<file path="src/rtl/npu_scheduler_if.sv">
// Host/NPU bundle for the microcode sequencer:
// program-load inputs, compute enable and decoded controls.
interface npu_scheduler_if;
  logic        npu_sched_write_en;
  logic [15:0] npu_sched_din;
  logic        npu_state_compute;
  logic        npu_sched_input_fifo_read_en;
  logic        npu_sched_sigmoid_fifo_read_en;
  logic        npu_sched_sigmoid_fifo_write_en;
  logic        npu_sched_output_fifo_write_en;
  logic [2:0]  npu_sched_pe_select_in;
  logic        npu_sched_pe_write_en;
  logic        npu_sched_acc_fifo_read_en;
  logic        npu_sched_acc_fifo_write_en;
  logic [2:0]  npu_sched_sigmoid_input_sel_pe;
  logic        npu_sched_sigmoid_input_en;
  logic [1:0]  npu_sched_sigmoid_function_sel;

  modport master (
    output npu_sched_write_en,
    output npu_sched_din,
    output npu_state_compute,
    input  npu_sched_input_fifo_read_en,
    input  npu_sched_sigmoid_fifo_read_en,
    input  npu_sched_sigmoid_fifo_write_en,
    input  npu_sched_output_fifo_write_en,
    input  npu_sched_pe_select_in,
    input  npu_sched_pe_write_en,
    input  npu_sched_acc_fifo_read_en,
    input  npu_sched_acc_fifo_write_en,
    input  npu_sched_sigmoid_input_sel_pe,
    input  npu_sched_sigmoid_input_en,
    input  npu_sched_sigmoid_function_sel
  );

  modport slave (
    input  npu_sched_write_en,
    input  npu_sched_din,
    input  npu_state_compute,
    output npu_sched_input_fifo_read_en,
    output npu_sched_sigmoid_fifo_read_en,
    output npu_sched_sigmoid_fifo_write_en,
    output npu_sched_output_fifo_write_en,
    output npu_sched_pe_select_in,
    output npu_sched_pe_write_en,
    output npu_sched_acc_fifo_read_en,
    output npu_sched_acc_fifo_write_en,
    output npu_sched_sigmoid_input_sel_pe,
    output npu_sched_sigmoid_input_en,
    output npu_sched_sigmoid_function_sel
  );
endinterface

</file>
<file path="src/rtl/npu_scheduler.sv">
// NPU microcode sequencer: loads control words while idle,
// replays them in a loop while compute is high.
module npu_scheduler #(
  parameter int DEPTH  = 64,
  parameter int ADDR_W = 6
) (
  input  logic            CLK,
  input  logic            npu_rst,
  npu_scheduler_if.slave  bus
);

  localparam logic [ADDR_W:0] FULL = (ADDR_W+1)'(DEPTH);

  logic [15:0]       mem [DEPTH];
  logic [ADDR_W-1:0] wr_ptr_q, wr_ptr_d;
  logic [ADDR_W-1:0] rd_ptr_q, rd_ptr_d;
  logic [ADDR_W:0]   len_q, len_d;
  logic [15:0]       ctrl_q, ctrl_d;
  logic              wr_ok;
  logic              run;
  logic              last;

  always_comb begin
    wr_ok = bus.npu_sched_write_en
          && !bus.npu_state_compute
          && (len_q != FULL);
    run   = bus.npu_state_compute
          && (len_q != '0);
    last  = ({1'b0, rd_ptr_q} == len_q - 1'b1);

    wr_ptr_d = wr_ptr_q;
    len_d    = len_q;
    rd_ptr_d = '0;
    ctrl_d   = '0;

    if (wr_ok) begin
      wr_ptr_d = wr_ptr_q + 1'b1;
      len_d    = len_q + 1'b1;
    end

    if (run) begin
      ctrl_d   = mem[rd_ptr_q];
      rd_ptr_d = last ? '0 : rd_ptr_q + 1'b1;
    end
  end

  // Program storage is never cleared; len_q gates reachability.
  always_ff @(posedge CLK) begin
    if (wr_ok) begin
      mem[wr_ptr_q] <= bus.npu_sched_din;
    end
  end

  always_ff @(posedge CLK or negedge npu_rst) begin
    if (!npu_rst) begin
      wr_ptr_q <= '0;
      rd_ptr_q <= '0;
      len_q    <= '0;
      ctrl_q   <= '0;
    end else begin
      wr_ptr_q <= wr_ptr_d;
      rd_ptr_q <= rd_ptr_d;
      len_q    <= len_d;
      ctrl_q   <= ctrl_d;
    end
  end

  assign bus.npu_sched_input_fifo_read_en    = ctrl_q[0];
  assign bus.npu_sched_sigmoid_fifo_read_en  = ctrl_q[1];
  assign bus.npu_sched_sigmoid_fifo_write_en = ctrl_q[2];
  assign bus.npu_sched_output_fifo_write_en  = ctrl_q[3];
  assign bus.npu_sched_pe_select_in          = ctrl_q[6:4];
  assign bus.npu_sched_pe_write_en           = ctrl_q[7];
  assign bus.npu_sched_acc_fifo_read_en      = ctrl_q[8];
  assign bus.npu_sched_acc_fifo_write_en     = ctrl_q[9];
  assign bus.npu_sched_sigmoid_input_sel_pe  = ctrl_q[12:10];
  assign bus.npu_sched_sigmoid_input_en      = ctrl_q[13];
  assign bus.npu_sched_sigmoid_function_sel  = ctrl_q[15:14];

endmodule

</file>
<file path="src/flat_wrapper.sv">
// flat-port wrapper written by rule: the top's interface ports become plain ports
module npu_scheduler_flat 
#(
  parameter int DEPTH  = 64,
  parameter int ADDR_W = 6
)
  (CLK, npu_rst, bus_npu_sched_write_en, bus_npu_sched_din, bus_npu_state_compute, bus_npu_sched_input_fifo_read_en, bus_npu_sched_sigmoid_fifo_read_en, bus_npu_sched_sigmoid_fifo_write_en, bus_npu_sched_output_fifo_write_en, bus_npu_sched_pe_select_in, bus_npu_sched_pe_write_en, bus_npu_sched_acc_fifo_read_en, bus_npu_sched_acc_fifo_write_en, bus_npu_sched_sigmoid_input_sel_pe, bus_npu_sched_sigmoid_input_en, bus_npu_sched_sigmoid_function_sel);
  npu_scheduler_if bus_i ();
  input  logic CLK;
  input  logic npu_rst;
  input wire logic [$bits(bus_i.npu_sched_write_en)-1:0] bus_npu_sched_write_en;
  input wire logic [$bits(bus_i.npu_sched_din)-1:0] bus_npu_sched_din;
  input wire logic [$bits(bus_i.npu_state_compute)-1:0] bus_npu_state_compute;
  output wire logic [$bits(bus_i.npu_sched_input_fifo_read_en)-1:0] bus_npu_sched_input_fifo_read_en;
  output wire logic [$bits(bus_i.npu_sched_sigmoid_fifo_read_en)-1:0] bus_npu_sched_sigmoid_fifo_read_en;
  output wire logic [$bits(bus_i.npu_sched_sigmoid_fifo_write_en)-1:0] bus_npu_sched_sigmoid_fifo_write_en;
  output wire logic [$bits(bus_i.npu_sched_output_fifo_write_en)-1:0] bus_npu_sched_output_fifo_write_en;
  output wire logic [$bits(bus_i.npu_sched_pe_select_in)-1:0] bus_npu_sched_pe_select_in;
  output wire logic [$bits(bus_i.npu_sched_pe_write_en)-1:0] bus_npu_sched_pe_write_en;
  output wire logic [$bits(bus_i.npu_sched_acc_fifo_read_en)-1:0] bus_npu_sched_acc_fifo_read_en;
  output wire logic [$bits(bus_i.npu_sched_acc_fifo_write_en)-1:0] bus_npu_sched_acc_fifo_write_en;
  output wire logic [$bits(bus_i.npu_sched_sigmoid_input_sel_pe)-1:0] bus_npu_sched_sigmoid_input_sel_pe;
  output wire logic [$bits(bus_i.npu_sched_sigmoid_input_en)-1:0] bus_npu_sched_sigmoid_input_en;
  output wire logic [$bits(bus_i.npu_sched_sigmoid_function_sel)-1:0] bus_npu_sched_sigmoid_function_sel;
  assign bus_i.npu_sched_write_en = bus_npu_sched_write_en;
  assign bus_i.npu_sched_din = bus_npu_sched_din;
  assign bus_i.npu_state_compute = bus_npu_state_compute;
  assign bus_npu_sched_input_fifo_read_en = bus_i.npu_sched_input_fifo_read_en;
  assign bus_npu_sched_sigmoid_fifo_read_en = bus_i.npu_sched_sigmoid_fifo_read_en;
  assign bus_npu_sched_sigmoid_fifo_write_en = bus_i.npu_sched_sigmoid_fifo_write_en;
  assign bus_npu_sched_output_fifo_write_en = bus_i.npu_sched_output_fifo_write_en;
  assign bus_npu_sched_pe_select_in = bus_i.npu_sched_pe_select_in;
  assign bus_npu_sched_pe_write_en = bus_i.npu_sched_pe_write_en;
  assign bus_npu_sched_acc_fifo_read_en = bus_i.npu_sched_acc_fifo_read_en;
  assign bus_npu_sched_acc_fifo_write_en = bus_i.npu_sched_acc_fifo_write_en;
  assign bus_npu_sched_sigmoid_input_sel_pe = bus_i.npu_sched_sigmoid_input_sel_pe;
  assign bus_npu_sched_sigmoid_input_en = bus_i.npu_sched_sigmoid_input_en;
  assign bus_npu_sched_sigmoid_function_sel = bus_i.npu_sched_sigmoid_function_sel;
  npu_scheduler #(.DEPTH(DEPTH), .ADDR_W(ADDR_W)) u_core (.CLK(CLK), .npu_rst(npu_rst), .bus(bus_i));
endmodule
</file>
<file path="config.mk">
export PLATFORM = ihp-sg13g2
export DESIGN_NAME = npu_scheduler_flat
export DESIGN_NICKNAME = d
export VERILOG_FILES = /design/src/rtl/npu_scheduler_if.sv /design/src/rtl/npu_scheduler.sv /design/src/flat_wrapper.sv
export SDC_FILE = /design/constraint.sdc
export NUM_CORES = 1
export LEC_CHECK = 0
export ABC_CLOCK_PERIOD_IN_PS = 2860
export BUFFER_PORTS_ARGS = -buffer_cell sg13g2_buf_4
export CORE_ASPECT_RATIO = 0.8
export CORE_MARGIN = 22
export CORE_UTILIZATION = 40
export CTS_BUF_LIST = sg13g2_buf_16
export CTS_CLUSTER_SIZE = 7
export DETAILED_ROUTE_END_ITERATION = 7
export HOLD_SLACK_MARGIN = 0.06
export SYNTH_ARGS = -nofsm -noshare
export SYNTH_HDL_FRONTEND = slang
export SYNTH_SLANG_ARGS = --single-unit
export TNS_END_PERCENT = 20
</file>
<file path="constraint.sdc">
create_clock -name CLK -period 2.86 [get_ports CLK]
set_input_delay 0.143 -clock CLK [delete_from_list [all_inputs] [get_ports CLK]]
set_output_delay 0.143 -clock CLK [all_outputs]
set_load 0.005 [all_outputs]
</file>
==> metrics.log, run 1 <==
INFO  metric rows = 114
INFO  metric final-setup-viol-count = 0
INFO  metric detail_route.vias_per_cell = 6.13
INFO  metric design.die.area = 280000 sq um
INFO  metric synth_seq_area_share = 55.3%
INFO  metric unrepaired_setup_endpoints_after_global_routing = no
INFO  metric worst_setup_path_endpoint = u_core.mem[50][15]$_DFFE_PP_
INFO  metric reg2reg_slack = 620 ps
INFO  metric max_slew_margin = 72.0%
INFO  metric n_antenna_cell = 0
INFO  metric fanout_violations = 1
INFO  metric ratio_of_cells_with_drive_above_1_in_the_final_layout = 8.63%
INFO  metric cts_htree_levels = 5
INFO  metric cts_made_buffers = roughly 200
INFO  metric remaining_drc_errors = 0
INFO  metric hold_slack = 226 ps
INFO  metric reg2reg_to = u_core.mem[50][15]$_DFFE_PP_
INFO  metric ir_worst_vdd = 9.28 mV
INFO  metric wl = 191 mm
INFO  metric report.final.slew_viol_count = 0
INFO  metric detailroute.via_count = 28600
INFO  metric max_freq = 0.386 GHz
INFO  metric leading_register_cell_type_out_of_synthesis = dfrbpq_1
INFO  metric ys.warnings.count = 1
INFO  metric clk_transition_reported_paths = approximately 30 ps
INFO  metric max_fo_critical_path = 8
INFO  metric first_pass_grt_wire_length = 271 mm
INFO  metric dr.pass1.iters = 5
INFO  metric core-area = 233000 sq um
INFO  metric grt_start_max_net_pins = 17
INFO  metric outcome = finished, violations left
INFO  metric tap_cells = 0
INFO  metric total_leakage_power = 8650 nW
INFO  metric antenna_violating_nets_post_route = 0
INFO  metric highest_layer = Metal5
INFO  metric synthTopCellsByArea = dfrbpq_1 55%, mux2_1 20%, mux4_1 11%
INFO  metric place.gp.congestion = around 0.5
INFO  metric clock_tree_root_buffer_cell = buf_16
INFO  metric mappedNetlistArea = 93900 sq um
INFO  metric yosysMostFrequentCell = dfrbpq_1
INFO  metric failed_checks = max-fanout violations
INFO  metric post_synth_most_frequent_cells = 1059 x dfrbpq_1, 1041 x mux2_1, 261 x mux4_1, 105 x buf_1, 96 x buf_16
INFO  metric max_cap_viol_count = 0
INFO  metric port-buffer-count = 35
INFO  metric ctsHoldBuffers = 19
INFO  metric critical_path.startpoint_type = input port
INFO  metric report.final.hold_viol_count = 0
INFO  metric post_dp_cell_area = 97800 sq um
INFO  metric tightestPinTransition = 702 ps
INFO  metric drt-metal2-wl = 88.4 mm
INFO  metric p_per_area = 459 nW/um^2
INFO  metric worstSetupEndpointType = register
INFO  metric initial_core_util = 40.2%
INFO  metric worst-r2r-cell-count = 6
INFO  metric synth_top_area_cell = dfrbpq_1
INFO  metric fin_crit = 2590 ps
INFO  metric pre_cts_slack = 608 ps
INFO  metric worstSetupPathType = input port to register
INFO  metric totalNegativeSetupSlack = 0 ps
INFO  metric ctsLongestPathBuffers = 4
INFO  metric numClockSinks = 1059
INFO  metric layout_setup_ws = 266 ps
INFO  metric antenna_found_initial = 1
INFO  metric filler_cell_count = 12600
INFO  metric syn_inst = between 3000 and 4000
INFO  metric die-height = 477 microns
INFO  metric final_min_period_over_clock_period = about nine tenths
INFO  metric finish.net_count = 4672
INFO  metric wl_per_cell = 40.9 microns
INFO  metric metal3WireLength = a little under 100 mm
INFO  metric totalPowerFinal = 49.4 mW
INFO  metric clock_latency = 430 ps
INFO  metric hp-class = input port to register
INFO  metric cp.arrival = 2890 ps
INFO  metric total_global_routing_track_utilization = 8.68%
INFO  metric crit_required = 3160 ps
INFO  metric first_global_vias = 31600
INFO  metric boundaryPins = 36
INFO  metric fin_skew = 17.4 ps
INFO  metric startpoint = bus_npu_state_compute
INFO  metric drt_iter0_drc = 1295
INFO  metric number_of_flip_flops_and_latches_in_the_synthesized_netlist = 1059
INFO  metric dp_hpwl = 146 mm
INFO  metric yosysUniqueCellTypes = 39
INFO  metric synth_largest_type_area_fraction = 55.3%
INFO  metric post_cts_resized = 0
INFO  metric detailroute.wirelength.metal4 = 3.67 mm
INFO  metric synthesis.area_per_instance = approximately 29 sq um
INFO  metric buffers_inserted_during_post_cts_setup_optimization = 0
INFO  metric regToRegStartpoint = u_core.wr_ptr_q[0]$_DFFE_PN0P_
INFO  metric tritoncts = built
INFO  metric die-width = 586 microns
INFO  metric design_area = 108000 sq um
INFO  metric areaGrowthSynthToFinish = 14.6%
INFO  metric gr-total-overflow = 0
-- cells in the final DEF (no fill, tap or decap), drive strengths merged --
cell,Yosys,routed
nor2b,16,16
nand3,33,33
a21o,3,3
or4,3,3
nand2,85,85
nand2b,45,45
a22oi,37,37
nor4,14,14
dlygate4sd3,0,19
mux4,261,261
and2,16,16
xor2,4,4
buf,374,738
nand4,6,6
a21oi,32,32
and3,1,1
nor3,17,17
inv,12,12
or2,10,10
mux2,1061,1061
nand3b,3,3
tiehi,1,1024
a221oi,10,10
dfrbpq,1059,1059
nor2,80,80
xnor2,18,18
o21ai,52,52
-- worst min path at each step --
| stage | cells past startpoint | end | start |
|---|---|---|---|
| after floorplan | 0 | u_core.ctrl_q[0]$_DFF_PN0_ | npu_rst |
| after global placement | 1 | u_core.len_q[6]$_DFFE_PN0P_ | u_core.len_q[6]$_DFFE_PN0P_ |
| after detailed placement | 1 | u_core.len_q[6]$_DFFE_PN0P_ | u_core.len_q[6]$_DFFE_PN0P_ |
| after CTS | 5 | u_core.wr_ptr_q[3]$_DFFE_PN0P_ | bus_npu_sched_write_en |
| after global routing | 5 | u_core.wr_ptr_q[3]$_DFFE_PN0P_ | bus_npu_sched_write_en |
| final | 5 | u_core.wr_ptr_q[1]$_DFFE_PN0P_ | bus_npu_sched_write_en |
-- through the flow --
step | instances | util (%)
after global placement | 4430 | 41.9
final | 4659 | 46.1
after global routing | 4659 | 46.1
after detailed placement | 4430 | 41.9
after floorplan | 4277 | -
after CTS | 4659 | 46.1
-- worst max-delay path: stages --
cell           delay, ps
dlygate4sd3_1        360
buf_4                 90
nor2b_1              140
dlygate4sd3_1        500
nand2_2              150
buf_1                190
nor3_1               420
nand2_1              420
buf_1                280
mux2_1               190
-- where the power goes --
part	internal, mW	total (mW)	switching, mW
clock network	10.7	15.6	4.93
logic	5.65	9.43	3.78
registers	23.4	24.4	0.938
-- flip-flops by register name, indices dropped and copies added (netlist names) --
name and flops:
u_core.mem 1024, u_core.wr_ptr_q 6, u_core.ctrl_q 16, u_core.rd_ptr_q 6, u_core.len_q 7
-- logic make-up (layout without fill, tap and decap cells) --
group / Yosys count / count (layout) / synth area share, %
compound gates: 134 / 134 / 1.43
xor+xnor: 22 / 22 / 0.340
buf+inv: 387 / 769 / 8.72
flops: 1059 / 1059 / 55.3
mux: 1322 / 1322 / 31.1
other cells: 1 / 1024 / 0.00773
simple gates: 329 / 329 / 3.11
-- metal layers --
metal / vias to the layer above / global-route usage [%]
Metal1: 14800 / -
Metal2: 13400 / 18.3
Metal3: 370 / 16.3
Metal4: 10 / 0.225
Metal5: - / 0
-- layout make-up --
class	instances	area (sq um)	area share, %
Sequential cell	1059	51900	48.2
Timing Repair Buffer	547	4920	4.57
Tie cell	1024	7430	6.90
Clock buffer	210	9530	8.85
Inverter	12	70.8	0.0657
Multi-Input combinational cell	1807	33800	31.4
Note: power is estimated with default switching activity, not from simulation.
==> run 2: changes to the inputs <==
ABC_AREA = 1   (was unset)
==> run 2 against run 1 <==
The flow still finishes with violations (max-fanout violations). Largest cell class unchanged. Global-route usage is 0.92 points higher. Sequential power is 8% higher. Clock skew is 2.7 ps higher. Register-to-register slack worse by 290 ps. Wire length is 23% higher. Clock power hardly changed. Die area is 11% higher. Final cell count is 79% higher. Critical path type is now register to register. Fmax is 2.7% higher. Critical endpoint is now u_core.ctrl_q[10]$_DFF_PN0_.
==> metrics.log, run 2 <==
INFO  metric first_global_vias = 46300
INFO  metric filler_cell_count = 15900
INFO  metric synthTopCellsByArea = dfrbpq_1 49%, nand2_1 12%, o21ai_1 9.9%
INFO  metric gr-total-overflow = 0
INFO  metric max_freq = 0.396 GHz
INFO  metric failed_checks = max-fanout violations
INFO  metric largest_reg_flops = 1024
INFO  metric ctsLongestPathBuffers = 4
INFO  metric worstSetupEndpointType = register
INFO  metric worstSetupPathType = register to register
INFO  metric tap_cells = 0
INFO  metric hold_slack = ~210 ps
INFO  metric initial_core_util = approximately two fifths
INFO  metric areaGrowthSynthToFinish = 9.66%
INFO  metric unrepaired_setup_endpoints_after_global_routing = no
INFO  metric dp_hpwl = 181 mm
INFO  metric buffers_inserted_during_post_cts_setup_optimization = 0
INFO  metric detailroute.via_count = 46700
INFO  metric tightestPinTransition = 610 ps
INFO  metric detailroute.wirelength.metal4 = 9.72 mm
INFO  metric totalNegativeSetupSlack = 0 ps
INFO  metric total_global_routing_track_utilization = 9.60%
INFO  metric grt_start_max_net_pins = 17
INFO  metric final_min_period_over_clock_period = 88.3%
INFO  metric outcome = finished, violations left
INFO  metric n_antenna_cell = 0
INFO  metric die-width = 618 microns
INFO  metric leading_register_cell_type_out_of_synthesis = dfrbpq_1
INFO  metric antenna_violating_nets_post_route = 0
INFO  metric largest_register = u_core.mem
INFO  metric drt_iter0_drc = 2623
INFO  metric synth_top_area_cell = dfrbpq_1
INFO  metric clock_tree_root_buffer_cell = buf_16
INFO  metric detail_route.vias_per_cell = 5.61
INFO  metric place.gp.congestion = around 0.49
INFO  metric first_pass_grt_wire_length = 345 mm
INFO  metric synthesis.area_per_instance = 15.5 sq um
INFO  metric mappedNetlistArea = 105000 sq um
INFO  metric fin_crit = ~2500 ps
INFO  metric antenna_found_initial = 0
INFO  metric ir_worst_vdd = between 20 and 25 mV
INFO  metric hp-class = input port to register
INFO  metric yosysUniqueCellTypes = 27
INFO  metric die-height = 503 microns
INFO  metric boundaryPins = 36
INFO  metric clk_transition_reported_paths = around 20 ps
INFO  metric layout_common_cells = 1703 x nand2_1, 1154 x o21ai_1, 1059 x dfrbpq_1
INFO  metric remaining_drc_errors = 0
INFO  metric crit_required = approximately 3200 ps
INFO  metric rows = 121
INFO  metric ys.warnings.count = 1
INFO  metric fin_skew = 20.1 ps
INFO  metric final-setup-viol-count = 0
INFO  metric p_per_area = about 440 nW/um^2
INFO  metric core-area = roughly 260000 sq um
INFO  metric tritoncts = built
INFO  metric synth_seq_area_share = 49.2%
INFO  metric cts_made_buffers = 201
INFO  metric wl_per_cell = ~28 microns
INFO  metric totalPowerFinal = 50.9 mW
INFO  metric metal3WireLength = 116 mm
INFO  metric cts_htree_levels = 5
INFO  metric total_leakage_power = 9790 nW
INFO  metric numClockSinks = 1059
INFO  metric finish.net_count = 8330
INFO  metric report.final.hold_viol_count = 0
INFO  metric wl = 235 mm
INFO  metric cp.arrival = 2820 ps
INFO  metric number_of_flip_flops_and_latches_in_the_synthesized_netlist = between 1000 and 1500
INFO  metric fanout_violations = 1
INFO  metric syn_inst = a little under 7000
INFO  metric synth_largest_type_area_fraction = 49.2%
INFO  metric yosysMostFrequentCell = nand2_1
INFO  metric max_fo_critical_path = 8
INFO  metric drt-metal2-wl = 109 mm
INFO  metric dr.pass1.iters = 5
INFO  metric clock_latency = 430 ps
INFO  metric max_slew_margin = between 70% and 80%
INFO  metric largestRegisters = u_core.mem: 1024 flops, u_core.ctrl_q: 16 flops, u_core.len_q: 7 flops
INFO  metric ratio_of_cells_with_drive_above_1_in_the_final_layout = 5.13%
INFO  metric design.die.area = 311000 sq um
INFO  metric max_cap_viol_count = 0
INFO  metric port-buffer-count = 35
INFO  metric report.final.slew_viol_count = 0
INFO  metric critical_path.startpoint_type = register
INFO  metric post_synth_most_frequent_cells = 1703 x nand2_1, 1154 x o21ai_1, 1059 x dfrbpq_1, 1040 x inv_1, 538 x nand3_1
INFO  metric commonest_non_fill_non_tap_cell_in_the_layout = nand2_1
[run 2: worst paths after layout]
kind / slack, ps / depth (start not counted) / to / start
max in group asynchronous: 1820 / 5 / u_core.ctrl_q[12]$_DFF_PN0_ / npu_rst
max reg2reg: 330 / 15 / u_core.ctrl_q[10]$_DFF_PN0_ / u_core.rd_ptr_q[0]$_DFF_PN0_
min: 210 / 4 / u_core.len_q[0]$_DFFE_PN0P_ / bus_npu_sched_write_en
max: 330 / 15 / u_core.ctrl_q[10]$_DFF_PN0_ / u_core.rd_ptr_q[0]$_DFF_PN0_
min in group asynchronous: 330 / 2 / u_core.ctrl_q[7]$_DFF_PN0_ / npu_rst
min reg2reg: 300 / 2 / u_core.mem[31][13]$_DFFE_PP_ / u_core.mem[31][13]$_DFFE_PP_
[run 2: kinds of logic (layout without fill, tap and decap cells)]
| family | Yosys count | after routing | synth area share (%) |
|---|---|---|---|
| buffers and inverters | 1649 | 2128 | 18.5 |
| flip-flops | 1059 | 1059 | 49.2 |
| AO/OA/AOI/OAI | 1428 | 1428 | 12.3 |
| other | 1 | 1024 | 0.00689 |
| XOR/XNOR | 22 | 22 | 0.303 |
| multiplexers | 1 | 1 | 0.0172 |
| AND/OR/NAND/NOR | 2655 | 2655 | 19.7 |
[run 2: layout make-up]
cell class	instances	area, sq um	share of cell area, %
Sequential cell	1059	51900	44.9
Multi-Input combinational cell	4106	34000	29.5
Clock buffer	210	9530	8.24
Tie cell	1024	7430	6.43
Timing Repair Buffer	874	7020	6.07
Inverter	1044	5690	4.93
[run 2: metal layers]
metal / up-vias / share of wire, % / global-route usage (%)
Metal1: 24000 / - / -
Metal4: 35 / 4.1 / 0.177
Metal3: 1272 / 49 / 17.4
Metal5: - / 0.32 / 0.0638
Metal2: 21300 / 46 / 21.1
[run 2: timing repair]
item / in CTS / in global routing
endpoints found under the setup margin: 0 / 1
hold buffers: 17 / 1
resized for setup: 0 / 1
endpoints found under the hold margin: 151 / 1
[run 2: through the flow]
step           util (%)  setup slack [ps]  std cells  area, sq um
3_3_place_gp       40.3               164       8089       106000
4_1_cts            44.1               234       8316       116000
6_report           44.1               334       8317       116000
5_1_grt            44.1               156       8317       116000
2_1_floorplan         -              1560       7838       113000
3_5_place_dp       40.3               176       8089       106000
[run 2: power breakdown]
| part | switching, mW | internal, mW | total (mW) |
|---|---|---|---|
| Clock | 5.02 | 10.7 | 15.7 |
| Sequential | 1.31 | 25.1 | 26.4 |
| Combinational | 5.70 | 3.09 | 8.79 |
| Total | 12.0 | 38.9 | 50.9 |
[run 2: critical path, stage by stage (launching register included)]
cell      delay, ps
dfrbpq_1        210
buf_2           240
buf_1           260
buf_1           210
buf_1           240
buf_1           200
nand3_1          90
nand2_1          50
nor2_1           50
nand2_1          90
nand3_1         180
nand2_1         160
nand2_1         130
nand3_1          60
nand2_1         130
nor2b_1          80
